**src/rtl/soc_pkg.sv**
```systemverilog
// -----------------------------------------------------------------------------
// soc_pkg
// Shared definitions for the data-RAM port arbiter.
//   arb_state_t      : port ownership state (IDLE, OWN0, OWN1)
//   REQ_CORE/REQ_DMA : requester index constants (core = 0, JPEG DMA = 1)
//   MAXBURST_DEFAULT : default transfers per grant
//   own_state()      : maps a requester index to its ownership state
// -----------------------------------------------------------------------------
package soc_pkg;

  typedef enum logic [1:0] {
    IDLE = 2'd0,
    OWN0 = 2'd1,
    OWN1 = 2'd2
  } arb_state_t;

  localparam int REQ_CORE = 0;
  localparam int REQ_DMA  = 1;

  localparam int MAXBURST_DEFAULT = 8;

  function automatic arb_state_t own_state(input logic idx);
    return idx ? OWN1 : OWN0;
  endfunction

endpackage

```
**src/rtl/ram_arbiter_if.sv**
```systemverilog
// -----------------------------------------------------------------------------
// ram_arbiter_if
// Bundles the two requester channels and the RAM port of the arbiter.
//   Requester side : req0/1, write0/1, last0/1, addr0/1, wdata0/1 (to arbiter)
//                    gnt0/1, rvalid0/1, rdata                     (from arbiter)
//   RAM side       : ramwrite, ramaddress, ramwritedata            (from arbiter)
//                    ramreaddata                                   (to arbiter)
// Modports:
//   master : requesters + RAM model (drives requests and read data)
//   slave  : the arbiter
// -----------------------------------------------------------------------------
interface ram_arbiter_if #(
  parameter int WIDTH = 32
);

  logic             req0;
  logic             req1;
  logic             write0;
  logic             write1;
  logic             last0;
  logic             last1;
  logic [WIDTH-1:0] addr0;
  logic [WIDTH-1:0] addr1;
  logic [WIDTH-1:0] wdata0;
  logic [WIDTH-1:0] wdata1;

  logic             gnt0;
  logic             gnt1;
  logic             rvalid0;
  logic             rvalid1;
  logic [WIDTH-1:0] rdata;

  logic             ramwrite;
  logic [WIDTH-1:0] ramaddress;
  logic [WIDTH-1:0] ramwritedata;
  logic [WIDTH-1:0] ramreaddata;

  modport master (
    output req0, req1, write0, write1, last0, last1,
    output addr0, addr1, wdata0, wdata1,
    input  gnt0, gnt1, rvalid0, rvalid1, rdata,
    input  ramwrite, ramaddress, ramwritedata,
    output ramreaddata
  );

  modport slave (
    input  req0, req1, write0, write1, last0, last1,
    input  addr0, addr1, wdata0, wdata1,
    output gnt0, gnt1, rvalid0, rvalid1, rdata,
    output ramwrite, ramaddress, ramwritedata,
    input  ramreaddata
  );

endinterface

```
**src/rtl/ram_arbiter_arb_pick.sv**
```systemverilog
// -----------------------------------------------------------------------------
// arb_pick
// Combinational two-way chooser shared by the IDLE and release transitions.
//   i_req0, i_req1 : requests competing for the port
//   i_favour       : index that wins when both request
//   i_excl         : when set, the favoured index gives up its tie preference
//                    (it is still chosen if it is the only requester)
//   o_idx          : chosen requester index
//   o_valid        : at least one requester is asking
// -----------------------------------------------------------------------------
module arb_pick
  import soc_pkg::*;
(
  input  logic i_req0,
  input  logic i_req1,
  input  logic i_favour,
  input  logic i_excl,
  output logic o_idx,
  output logic o_valid
);

  logic w_pref;

  assign w_pref  = i_favour ^ i_excl;
  assign o_valid = i_req0 | i_req1;

  always_comb begin
    o_idx = 1'(REQ_CORE);
    if (i_req0 && i_req1) begin
      o_idx = w_pref;
    end else if (i_req1) begin
      o_idx = 1'(REQ_DMA);
    end
  end

endmodule

```
**src/rtl/ram_arbiter.sv**
```systemverilog
// -----------------------------------------------------------------------------
// ram_arbiter
// Shares the single data-RAM port between the RISC-V core (requester 0) and the
// JPEG DMA engine (requester 1). Grants are given in bursts of at most MAXBURST
// transfers; ties are broken round-robin. A transfer happens in any cycle where
// the owning requester holds req high. Loads return data one cycle later with a
// single-cycle rvalid strobe on the owning requester's channel.
//
// Ports:
//   clock  : system clock, rising edge
//   nreset : asynchronous active-low reset
//   bus    : ram_arbiter_if.slave (requester channels + RAM port)
//
// Parameters:
//   WIDTH    : data/address width (must match the interface instance)
//   MAXBURST : transfers per grant, 2..256
//
// Build option:
//   RAM_ARB_FIXED_PRIO_EN : when defined, requester 0 has fixed priority and
//   the round-robin pointer is removed. Requester 0 keeps the port across
//   burst-limit releases until it signals last0 or drops req0.
// -----------------------------------------------------------------------------
module ram_arbiter
  import soc_pkg::*;
#(
  parameter int WIDTH    = 32,
  parameter int MAXBURST = MAXBURST_DEFAULT
) (
  input  logic          clock,
  input  logic          nreset,
  ram_arbiter_if.slave  bus
);

  localparam int                BCNT_W    = $clog2(MAXBURST);
  localparam logic [BCNT_W-1:0] BCNT_LAST = BCNT_W'(MAXBURST - 1);

  // ---------------------------------------------------------------------------
  // State
  // ---------------------------------------------------------------------------
  arb_state_t       r_state;
  logic [BCNT_W-1:0] r_bcnt;
  logic             r_rvalid0;
  logic             r_rvalid1;
  logic [WIDTH-1:0] r_addr_hold;
  logic [WIDTH-1:0] r_wdata_hold;
`ifndef RAM_ARB_FIXED_PRIO_EN
  logic             r_rr;
`endif

  // ---------------------------------------------------------------------------
  // Current owner's request channel
  // ---------------------------------------------------------------------------
  logic             w_own;
  logic             w_sel;
  logic             w_req_cur;
  logic             w_write_cur;
  logic             w_last_cur;
  logic [WIDTH-1:0] w_addr_cur;
  logic [WIDTH-1:0] w_wdata_cur;
  logic             w_xfer;
  logic             w_release;

  assign w_own = (r_state == OWN0) || (r_state == OWN1);
  assign w_sel = (r_state == OWN1);

  assign w_req_cur   = w_sel ? bus.req1   : bus.req0;
  assign w_write_cur = w_sel ? bus.write1 : bus.write0;
  assign w_last_cur  = w_sel ? bus.last1  : bus.last0;
  assign w_addr_cur  = w_sel ? bus.addr1  : bus.addr0;
  assign w_wdata_cur = w_sel ? bus.wdata1 : bus.wdata0;

  assign w_xfer = w_own && w_req_cur;

  // A dropped request releases without a transfer; last and the burst limit
  // only matter when a transfer happens, and that is implied once req is high.
  assign w_release = w_own &&
                     (!w_req_cur || w_last_cur || (r_bcnt == BCNT_LAST));

  // ---------------------------------------------------------------------------
  // Arbitration choice
  // ---------------------------------------------------------------------------
  logic w_favour;
  logic w_excl;
  logic w_pick_idx;
  logic w_pick_valid;

`ifdef RAM_ARB_FIXED_PRIO_EN
  // Core always wins ties, except right after it closed its own burst with
  // last0: then a waiting DMA gets its turn.
  assign w_favour = 1'(REQ_CORE);
  assign w_excl   = (r_state == OWN0) && w_xfer && w_last_cur;
`else
  // In IDLE the pointer decides. On release the pointer is about to move to
  // the other requester, so that requester is favoured in the same cycle.
  assign w_favour = w_own ? ~w_sel : r_rr;
  assign w_excl   = 1'b0;
`endif

  arb_pick u_pick (
    .i_req0   (bus.req0),
    .i_req1   (bus.req1),
    .i_favour (w_favour),
    .i_excl   (w_excl),
    .o_idx    (w_pick_idx),
    .o_valid  (w_pick_valid)
  );

  arb_state_t w_state_next;

  always_comb begin
    w_state_next = r_state;
    if (!w_own || w_release) begin
      w_state_next = w_pick_valid ? own_state(w_pick_idx) : IDLE;
    end
  end

  // ---------------------------------------------------------------------------
  // FSM and registered side state
  // ---------------------------------------------------------------------------
  always_ff @(posedge clock or negedge nreset) begin
    if (!nreset) begin
      r_state      <= IDLE;
      r_bcnt       <= '0;
      r_rvalid0    <= 1'b0;
      r_rvalid1    <= 1'b0;
      r_addr_hold  <= '0;
      r_wdata_hold <= '0;
`ifndef RAM_ARB_FIXED_PRIO_EN
      r_rr         <= 1'b0;
`endif
    end else begin
      r_state <= w_state_next;

      // Every release starts a fresh burst, even when re-granting the same
      // requester, so the counter never reaches MAXBURST.
      if (w_release) begin
        r_bcnt <= '0;
      end else if (w_xfer) begin
        r_bcnt <= r_bcnt + BCNT_W'(1);
      end

`ifndef RAM_ARB_FIXED_PRIO_EN
      if (w_release) begin
        r_rr <= ~w_sel;
      end
`endif

      if (w_xfer) begin
        r_addr_hold  <= w_addr_cur;
        r_wdata_hold <= w_wdata_cur;
      end

      r_rvalid0 <= w_xfer && !w_write_cur && !w_sel;
      r_rvalid1 <= w_xfer && !w_write_cur &&  w_sel;
    end
  end

  // ---------------------------------------------------------------------------
  // Outputs
  // ---------------------------------------------------------------------------
  assign bus.gnt0 = (r_state == OWN0);
  assign bus.gnt1 = (r_state == OWN1);

  // The address/data path must be valid in the transfer cycle itself because
  // the RAM samples it on the closing edge; between transfers it holds.
  assign bus.ramwrite     = w_xfer && w_write_cur;
  assign bus.ramaddress   = w_xfer ? w_addr_cur  : r_addr_hold;
  assign bus.ramwritedata = w_xfer ? w_wdata_cur : r_wdata_hold;

  assign bus.rvalid0 = r_rvalid0;
  assign bus.rvalid1 = r_rvalid1;
  assign bus.rdata   = bus.ramreaddata;

endmodule

```
**src/flat_wrapper.sv**
```systemverilog
// flat-port wrapper written by rule: the top's interface ports become plain ports
module ram_arbiter_flat import soc_pkg::*;
#(
  parameter int WIDTH    = 32,
  parameter int MAXBURST = MAXBURST_DEFAULT
)
  (clock, nreset, bus_req0, bus_req1, bus_write0, bus_write1, bus_last0, bus_last1, bus_addr0, bus_addr1, bus_wdata0, bus_wdata1, bus_gnt0, bus_gnt1, bus_rvalid0, bus_rvalid1, bus_rdata, bus_ramwrite, bus_ramaddress, bus_ramwritedata, bus_ramreaddata);
  ram_arbiter_if #(.WIDTH(WIDTH)) bus_i ();
  input  logic clock;
  input  logic nreset;
  input wire logic [$bits(bus_i.req0)-1:0] bus_req0;
  input wire logic [$bits(bus_i.req1)-1:0] bus_req1;
  input wire logic [$bits(bus_i.write0)-1:0] bus_write0;
  input wire logic [$bits(bus_i.write1)-1:0] bus_write1;
  input wire logic [$bits(bus_i.last0)-1:0] bus_last0;
  input wire logic [$bits(bus_i.last1)-1:0] bus_last1;
  input wire logic [$bits(bus_i.addr0)-1:0] bus_addr0;
  input wire logic [$bits(bus_i.addr1)-1:0] bus_addr1;
  input wire logic [$bits(bus_i.wdata0)-1:0] bus_wdata0;
  input wire logic [$bits(bus_i.wdata1)-1:0] bus_wdata1;
  output wire logic [$bits(bus_i.gnt0)-1:0] bus_gnt0;
  output wire logic [$bits(bus_i.gnt1)-1:0] bus_gnt1;
  output wire logic [$bits(bus_i.rvalid0)-1:0] bus_rvalid0;
  output wire logic [$bits(bus_i.rvalid1)-1:0] bus_rvalid1;
  output wire logic [$bits(bus_i.rdata)-1:0] bus_rdata;
  output wire logic [$bits(bus_i.ramwrite)-1:0] bus_ramwrite;
  output wire logic [$bits(bus_i.ramaddress)-1:0] bus_ramaddress;
  output wire logic [$bits(bus_i.ramwritedata)-1:0] bus_ramwritedata;
  input wire logic [$bits(bus_i.ramreaddata)-1:0] bus_ramreaddata;
  assign bus_i.req0 = bus_req0;
  assign bus_i.req1 = bus_req1;
  assign bus_i.write0 = bus_write0;
  assign bus_i.write1 = bus_write1;
  assign bus_i.last0 = bus_last0;
  assign bus_i.last1 = bus_last1;
  assign bus_i.addr0 = bus_addr0;
  assign bus_i.addr1 = bus_addr1;
  assign bus_i.wdata0 = bus_wdata0;
  assign bus_i.wdata1 = bus_wdata1;
  assign bus_gnt0 = bus_i.gnt0;
  assign bus_gnt1 = bus_i.gnt1;
  assign bus_rvalid0 = bus_i.rvalid0;
  assign bus_rvalid1 = bus_i.rvalid1;
  assign bus_rdata = bus_i.rdata;
  assign bus_ramwrite = bus_i.ramwrite;
  assign bus_ramaddress = bus_i.ramaddress;
  assign bus_ramwritedata = bus_i.ramwritedata;
  assign bus_i.ramreaddata = bus_ramreaddata;
  ram_arbiter #(.WIDTH(WIDTH), .MAXBURST(MAXBURST)) u_core (.clock(clock), .nreset(nreset), .bus(bus_i));
endmodule
```
**config.mk**
```make
export PLATFORM = asap7
export DESIGN_NAME = ram_arbiter_flat
export DESIGN_NICKNAME = d
export VERILOG_FILES = /design/src/rtl/soc_pkg.sv /design/src/rtl/ram_arbiter_if.sv /design/src/rtl/ram_arbiter_arb_pick.sv /design/src/rtl/ram_arbiter.sv /design/src/flat_wrapper.sv
export SDC_FILE = /design/constraint.sdc
export NUM_CORES = 1
export LEC_CHECK = 0
export ABC_CLOCK_PERIOD_IN_PS = 820
export BUFFER_PORTS_ARGS = -buffer_cell BUFx2_ASAP7_75t_R
export CELL_PAD_IN_SITES_DETAIL_PLACEMENT = 1
export CELL_PAD_IN_SITES_GLOBAL_PLACEMENT = 1
export CORE_ASPECT_RATIO = 1.4
export CORE_UTILIZATION = 38
export CORNER = TC
export CTS_BUF_LIST = BUFx8_ASAP7_75t_R
export CTS_CLUSTER_SIZE = 24
export DETAILED_ROUTE_END_ITERATION = 7
export GPL_TIMING_DRIVEN = 0
export PLACE_DENSITY = 0.92
export SLEW_MARGIN = 20
export SYNTH_ARGS = -nofsm -noshare
export SYNTH_HDL_FRONTEND = slang
export SYNTH_SLANG_ARGS = --single-unit
```
**constraint.sdc**
```tcl
# times in ps, capacitances in fF
create_clock -name clock -period 820 [get_ports clock]
set_input_delay 164 -clock clock [delete_from_list [all_inputs] [get_ports clock]]
set_output_delay 164 -clock clock [all_outputs]
set_load 0.5 [all_outputs]
```
==> results of run 1 <==
[routing by layer]
metal  GRT usage (%)  routed length, um  share of wire (%)
M6                 0                  0                  0
M5              4.56                141                7.5
M3              22.3                960                 51
M2              18.5                570                 30
M7                 0                  0                  0
M4              4.73                209                 11
[kinds of logic after synthesis]
family | share of synthesized area (%)
XOR/XNOR | 0.783
AO/OA/AOI/OAI | 22.4
flip-flops | 44.4
other | 0.0712
buffers and inverters | 11.3
AND/OR/NAND/NOR | 20.8
adder cells (fa/ha/maj) | 0.214
[where the power goes]
group | internal (uW) | switching [uW] | total (uW) | leakage, uW
combinational | 163 | 136 | 300 | 0.0472
sequential | 167 | 23.4 | 190 | 0.0121
clock | 47.6 | 39.5 | 87.1 | 0.00301
[cell type report]
class / count / area [um^2] / share of cell area [%]
Clock inverter: 5 / 0.365 / 0.418
Buffer: 70 / 6.34 / 7.27
Timing Repair Buffer: 236 / 17.2 / 19.7
Tie cell: 72 / 3.15 / 3.61
Sequential cell: 72 / 27.3 / 31.3
Clock buffer: 11 / 1.92 / 2.21
Tap cell: 110 / 3.21 / 3.68
Multi-Input combinational cell: 296 / 27.2 / 31.1
Inverter: 12 / 0.569 / 0.652
[final timing paths]
check,startpoint,to,slack (ps),cells after the start
max,bus_req0,bus_ramwritedata[14],295,8
min,u_core.r_rr,u_core.r_rr,68,1
max reg2reg,u_core.r_state[1],u_core.r_wdata_hold[14],547,7
min reg2reg,u_core.r_rr,u_core.r_rr,68,1
max in group asynchronous,nreset,u_core.r_wdata_hold[0],616,1
min in group asynchronous,nreset,u_core.r_addr_hold[10],135,1
[sequential cells by signal (all words and copies together), names as in the netlist]
register,count
u_core.r_state,2
u_core.bus.rvalid0,1
u_core.r_addr_hold,32
u_core.r_wdata_hold,32
u_core.bus.rvalid1,1
u_core.r_rr,1
u_core.r_bcnt,3
[Yosys cell counts (3+ instances only)]
cell,instances,area share [%]
DFFASRHQNx1,72,44
BUFx2,51,6.1
AND3x1,70,10
AO21x1,105,15
BUFx3,8,1.1
OR3x1,3,0.43
AO21x2,30,5.0
BUFx12f,4,1.7
OA211x2,4,0.76
BUFx4f,5,0.95
AND2x2,5,0.71
INVx1,10,0.71
NOR2x1,64,9.1
[cell usage in the layout, fill, tap and decap left out, types with 2 or more instances in the layout]
cell type / count
BUFx4f: 5
TIEHIx1: 72
AND3x1: 70
AO21x1: 105
XOR2x2: 2
AO21x2: 30
OA211x2: 4
BUFx12f: 4
BUFx3: 9
OA21x2: 2
AND2x2: 5
DFFASRHQNx1: 72
NOR2x1: 64
BUFx6f: 2
OR3x1: 3
BUFx2: 286
INVx3: 4
BUFx8: 11
NAND2x1: 2
INVx2: 2
AND4x1: 2
INVx1: 10
[per-stage QoR]
step	hold slack [ps]	util, %	cells	cell area (um^2)
after floorplan	63.9	-	522	64.5
after global placement	66.5	53.5	868	84.9
after detailed placement	68.4	53.5	868	85.0
after CTS	68.0	54.9	884	87.2
after global routing	70.0	54.9	884	87.2
final	68.0	54.9	884	87.2
[worst reg2reg max path, stage delays in order, from the launching register on]
cell and delay [ps]:
DFFASRHQNx1 59, BUFx6f 24, INVx3 17, NAND2x1 28, BUFx3 35, BUFx2 39, AO21x1 29, AO21x2 24
==> results.cfg, run 1 <==
[sta]
worst_slack_ps = 295
setup_violations = 0
finalCriticalPeriod_ps = 525
hold_violations = 0
fin_tns_setup_ps = 0
clock_skew_ps = 2.85
fmax_ghz = 1.90
worst_pin_slew_ps = 250
relSlewSlack_pct = 22.0
grt_setup_unrepaired = no
slew_viol_final = 0
fin_crit_sh_pct = 64.1

[layout]
diodes = 0
syn2layout_area_growth_pct = 42.0
drive_gt1_share_pct = 47.9
nFillCells = 1233
nets = 937

[logic_synthesis]
async_reset_ff_share_pct = 100
synth_flop_cell = DFFASRHQNx1
syn_avg_cell_area_um2 = 0.136
synth_area_um2 = 61.4
synth_seq_cells = 72
netlist_instances = 451
synth_cell_types = 28
yosysWarnings = 1
seq_area_frac_synth_pct = 44.4

[die]
initial_core_util_pct = 38.7
row_count = 55
die_y_um = 17.0
coreArea_um2 = 159
io_pins = 269
chipWidth_um = 12.7
die-area_um2 = 217

[routing]
wl_per_cell_um = 2.13
vias = 5551
wl_mm = 1.88
drt-initial-drc-count = 83
drt_pass1_iterations = 3
vias_per_cell = 6.28
drtAntennaViolNets = 0
remaining_drc_errors = 0

[grt]
grt_max_degree = 73
grtUsageTotal_pct = 10.2
overflow = 0
grt_pass1_vias = 5865
grt_pass1_wl_mm = 2.87

[placement]
io_buffer_count = 236
post-dp-hpwl_mm = 1.54
pre_cts_ws_ps = 296
gp_congestion = 0.557

[clock_tree]
cts_hold_buf = 0
cts_max_level = 3
cts.sinks = 72
postCtsSetupBuffers = 0
clkLatencyLatePin_ps = 53
cts_root_buf = BUFx8
cts_tree = built
clkTransAtPathRegs_ps = 16
cts_buffer_depth = 2
numCtsBuffers = 9
post_cts_resized = 0

[outcome]
status = finished, final reports clean

[worst_setup_path]
arrival_ps = 361
crit_path_frequent_cell = BUFx2
start_kind = primary input
endpoint_kind = output port
path_max_fanout = 10
critical_path.cell_chain = BUFx2 -> AND2x2 -> AO22x2 -> BUFx6f -> BUFx12f -> BUFx3 -> AO21x2 -> BUFx2
required_ps = 656
criticalPathCategory = primary input to output port
crit_family = buffers and inverters
critPathMaxStageDelay_ps = 30
cp.buffers_inverters = 5
cp_slowest_cell = BUFx3

[hold_path]
hp-class = flip-flop to flip-flop

[power]
total_power_uw = 577
leakagePower_uw = 0.0623
ir_drop_v = 0.00283
power.density_nw_per_um2 = 6610

[run]
cap_violations = 0
No activity file was read; power rests on OpenSTA's default activity.
==> run 2: changes to the inputs <==
- ABC_CLOCK_PERIOD_IN_PS: 820 -> 520
- CORE_UTILIZATION: 38 -> 35
- PLACE_DENSITY: 0.92 -> 0.86
- clock period: 820 -> 520 ps (I/O delays scaled with it)
==> results.cfg, run 2 (synthesis gave the netlist of run 1 again) <==
[outcome]
status = finished, final reports clean

[sta]
slew_viol_final = 0
fmax_ghz = 2.33
relSlewSlack_pct = 81.6
fin_tns_setup_ps = 0
grt_setup_unrepaired = no
worst_pin_slew_ps = 58.8
clock_skew_ps = 2.99
setup_violations = 0
fin_crit_sh_pct = 82.4
whs_ps = 46.8
hold_violations = 0
finalCriticalPeriod_ps = 428

[power]
leakagePower_uw = 0.0633
power.density_nw_per_um2 = 10300
ir_drop_v = 0.00395

[grt]
grt_pass1_wl_mm = 2.93
grtUsageTotal_pct = 9.84
grt_max_degree = 73
overflow = 0
grt_pass1_vias = 5845

[worst_setup_path]
arrival_ps = 324
crit_cells = 8
endpoint_kind = output port
start_kind = flip-flop
critical_path.cell_chain = BUFx6f -> INVx3 -> NAND2x1 -> BUFx3 -> BUFx2 -> AO21x1 -> AO21x2 -> BUFx2
path_max_fanout = 10
crit_path_frequent_cell = BUFx2
rr_endpoint = u_core.r_wdata_hold[3]
startpoint = u_core.r_state[1]
r2r_cells = 7
criticalPathCategory = flip-flop to output port
reg2reg_from = u_core.r_state[1]
critPathMaxStageDelay_ps = 60
cp_slowest_cell = DFFASRHQNx1
required_ps = 416
cp.buffers_inverters = 5
cp-endpoint = bus_ramwritedata[3]
reg2reg_setup_slack_ps = 250
crit_family = buffers and inverters

[die]
die-area_um2 = 233
io_pins = 269
initial_core_util_pct = 35.9
chipWidth_um = 13.2
row_count = 57
die_y_um = 17.7
coreArea_um2 = 171

[routing]
drt-initial-drc-count = 95
vias = 5526
vias_per_cell = 6.21
wl_mm = 1.91
drt_pass1_iterations = 3
wl_per_cell_um = 2.15
drtAntennaViolNets = 0
remaining_drc_errors = 0

[layout]
mostFrequentLayoutCells = BUFx2, AO21x1, DFFASRHQNx1, TIEHIx1, AND3x1
drive_gt1_share_pct = 48.1
nFillCells = 1299
layout_commonest_cell = BUFx2
finalCoreUtilization_pct = 51.4
nets = 939
fin_cells = 890
multiInputGateArea_um2 = 27.2
top_regs = u_core.r_addr_hold: 32 flops, u_core.r_wdata_hold: 32 flops, u_core.r_bcnt: 3 flops
syn2layout_area_growth_pct = 43.3
area.sequential_um2 = 27.3
diodes = 0

[placement]
post-dp-hpwl_mm = 1.57
io_buffer_count = 236
dp_cells = 872
gp_congestion = 0.542

[hold_path]
hp-class = primary input to async pin

[clock_tree]
cts_max_level = 3
cts_tree = built
cts_buffer_depth = 2
postCtsSetupBuffers = 0
cts_hold_buf = 0
post_cts_resized = 0
clkLatencyLatePin_ps = 53
cts.sinks = 72
cts_root_buf = BUFx8
clkTransAtPathRegs_ps = 16
numCtsBuffers = 9

[run]
cap_violations = 0
==> run 2: cell count changes in the layout (fill, tap and decap cells not counted) <==
cell | before | now
BUFx16f | 0 | 2
==> run 2: through the flow <==
| stage | power, uW | cell area, um^2 | worst slack (ps) |
|---|---|---|---|
| 2_1_floorplan | 614 | 64.5 | 173 |
| 3_3_place_gp | 769 | 85.1 | 118 |
| 3_5_place_dp | 779 | 85.1 | 114 |
| 4_1_cts | 915 | 87.4 | 88.0 |
| 5_1_grt | 944 | 88.0 | 78.6 |
| 6_report | 910 | 88.0 | 91.6 |
==> run 2: report_power, final <==
part / internal [uW] / switching (uW)
logic: 259 / 215
registers: 263 / 36.4
clock network: 75.1 / 61.5
total: 597 / 313
==> run 2: how the worst min path moves through the flow <==
stage,startpoint,to,slack [ps]
floorplan,u_core.r_rr,u_core.r_rr,64
global placement,u_core.r_rr,u_core.r_rr,69
detailed placement,u_core.r_rr,u_core.r_rr,70
CTS,u_core.r_rr,u_core.r_rr,70
global route,nreset,u_core.r_addr_hold[21],45
finish,nreset,u_core.r_addr_hold[19],47
==> run 2: routing by layer <==
layer  routed length (um)  track usage, %
M7                      0               0
M6                      0               0
M2                    608            17.8
M4                    194            4.18
M3                    965            21.0
M5                    145            5.14
==> run 2: final cells by class <==
| class | count | area share, % |
|---|---|---|
| timing repair buffer | 238 | 20.3 |
| clock buffer | 11 | 2.19 |
| buffer | 70 | 7.21 |
| tap | 114 | 3.78 |
| inverter | 12 | 0.646 |
| tie | 72 | 3.58 |
| sequential | 72 | 31.0 |
| multi-input combinational | 296 | 30.9 |
| clock inverter | 5 | 0.414 |
==> run 3: changes to the inputs <==
- ABC_CLOCK_PERIOD_IN_PS: 520 -> 410
- clock period: 520 -> 410 ps (I/O delays scaled with it)
==> results.cfg, run 3 (synthesis gave the netlist of run 1 again) <==
[die]
io_pins = 269
chipWidth_um = 13.2
row_count = 57
die-area_um2 = 233
coreArea_um2 = 171
initial_core_util_pct = 35.9
die_y_um = 17.7

[layout]
layout_commonest_cell = BUFx2
finalCoreUtilization_pct = 51.6
nets = 941
top_regs = u_core.r_addr_hold: 32 flops, u_core.r_wdata_hold: 32 flops, u_core.r_bcnt: 3 flops
nFillCells = 1300
syn2layout_area_growth_pct = 43.8
mostFrequentLayoutCells = BUFx2, AO21x1, DFFASRHQNx1, TIEHIx1, AND3x1
multiInputGateArea_um2 = 27.2
area.sequential_um2 = 27.3
final_area_um2 = 88.3
drive_gt1_share_pct = 48.2
diodes = 0

[clock_tree]
cts_tree = built
clkTransAtPathRegs_ps = 16
cts_max_level = 3
cts.sinks = 72
clkLatencyLatePin_ps = 53
numCtsBuffers = 9
cts_root_buf = BUFx8
cts_buffer_depth = 2

[grt]
grt_pass1_wl_mm = 2.93
grt_pass1_vias = 5845
overflow = 0
grt_max_degree = 73
grtUsageTotal_pct = 9.84

[placement]
pre_cts_ws_ps = 48.1
post-dp-hpwl_mm = 1.57
gp_congestion = 0.542
postPlaceCellArea_um2 = 85.1
io_buffer_count = 236

[sta]
worst_pin_slew_ps = 61.6
fin_tns_setup_ps = 0
fmax_ghz = 2.52
setup_violations = 0
slew_viol_final = 0
relSlewSlack_pct = 80.7
hold_violations = 0
clock_skew_ps = 3.22
grt_setup_unrepaired = no
fin_crit_sh_pct = 96.6
worst_slack_ps = 13.9
finalCriticalPeriod_ps = 396

[worst_setup_path]
required_ps = 328
path_max_fanout = 10
arrival_ps = 314
reg2reg_from = u_core.r_state[1]
start_kind = flip-flop
startpoint = u_core.r_state[1]
criticalPathCategory = flip-flop to output port
endpoint_kind = output port

[routing]
vias = 5521
wl_per_cell_um = 2.15
wl_mm = 1.92
remaining_drc_errors = 0
vias_per_cell = 6.19
drt-initial-drc-count = 105
drtAntennaViolNets = 0
drt_pass1_iterations = 3

[power]
power.density_nw_per_um2 = 13100
ir_drop_v = 0.00510
leakagePower_uw = 0.0639

[outcome]
status = finished, final reports clean

[run]
cap_violations = 0

[hold_path]
hp-class = primary input to async pin
run 3: metrics by stage:
stage / cells / total power [uW] / hold WS, ps
floorplan: 522 / 778 / 60.8
global placement: 872 / 975 / 68.5
detailed placement: 872 / 987 / 69.7
CTS: 888 / 1160 / 49.1
global route: 892 / 1200 / 23.4
finish: 892 / 1160 / 25.0
run 3: repair_timing:
action,in CTS,in global routing
setup endpoints to repair,0,32
hold buffers,0,0
setup buffers,0,2
resized for setup,0,7
run 3: final timing paths:
kind	cells past startpoint	slack (ps)	endpoint
max reg2reg	7	154	u_core.r_wdata_hold[22]
max in group asynchronous	2	316	u_core.r_wdata_hold[25]
min	1	25	u_core.r_addr_hold[19]
min reg2reg	1	70	u_core.r_rr
min in group clock	3	50	u_core.bus.rvalid0
max	9	14	bus_ramwritedata[3]
run 3: power by group:
part	switching [uW]	total (uW)	internal, uW
Sequential	46.1	379	333
Combinational	273	606	333
Clock	78.3	174	95.3
Total	398	1160	761
run 3: critical path, cell delays in order, from the launching register on:
cell and delay, ps:
DFFASRHQNx1 60, BUFx6f 26, INVx3 19, AO22x2 28, BUFx6f 19, BUFx12f 21
BUFx12f 22, NOR2x1 11, AO21x2 28, BUFx2 20
run 3: per-layer routing:
layer	routed length, um	global-route usage, %
M2	604	17.8
M3	969	21.0
M4	196	4.18
M5	145	5.14
M6	0	0
M7	0	0
run 3: cell type report:
type	count	share of cell area, %
Timing Repair Buffer	240	20.4
Tap cell	114	3.76
Inverter	12	0.660
Sequential cell	72	30.9
Multi-Input combinational cell	296	30.8
Buffer	70	7.34
Tie cell	72	3.56
Clock inverter	5	0.413
Clock buffer	11	2.18
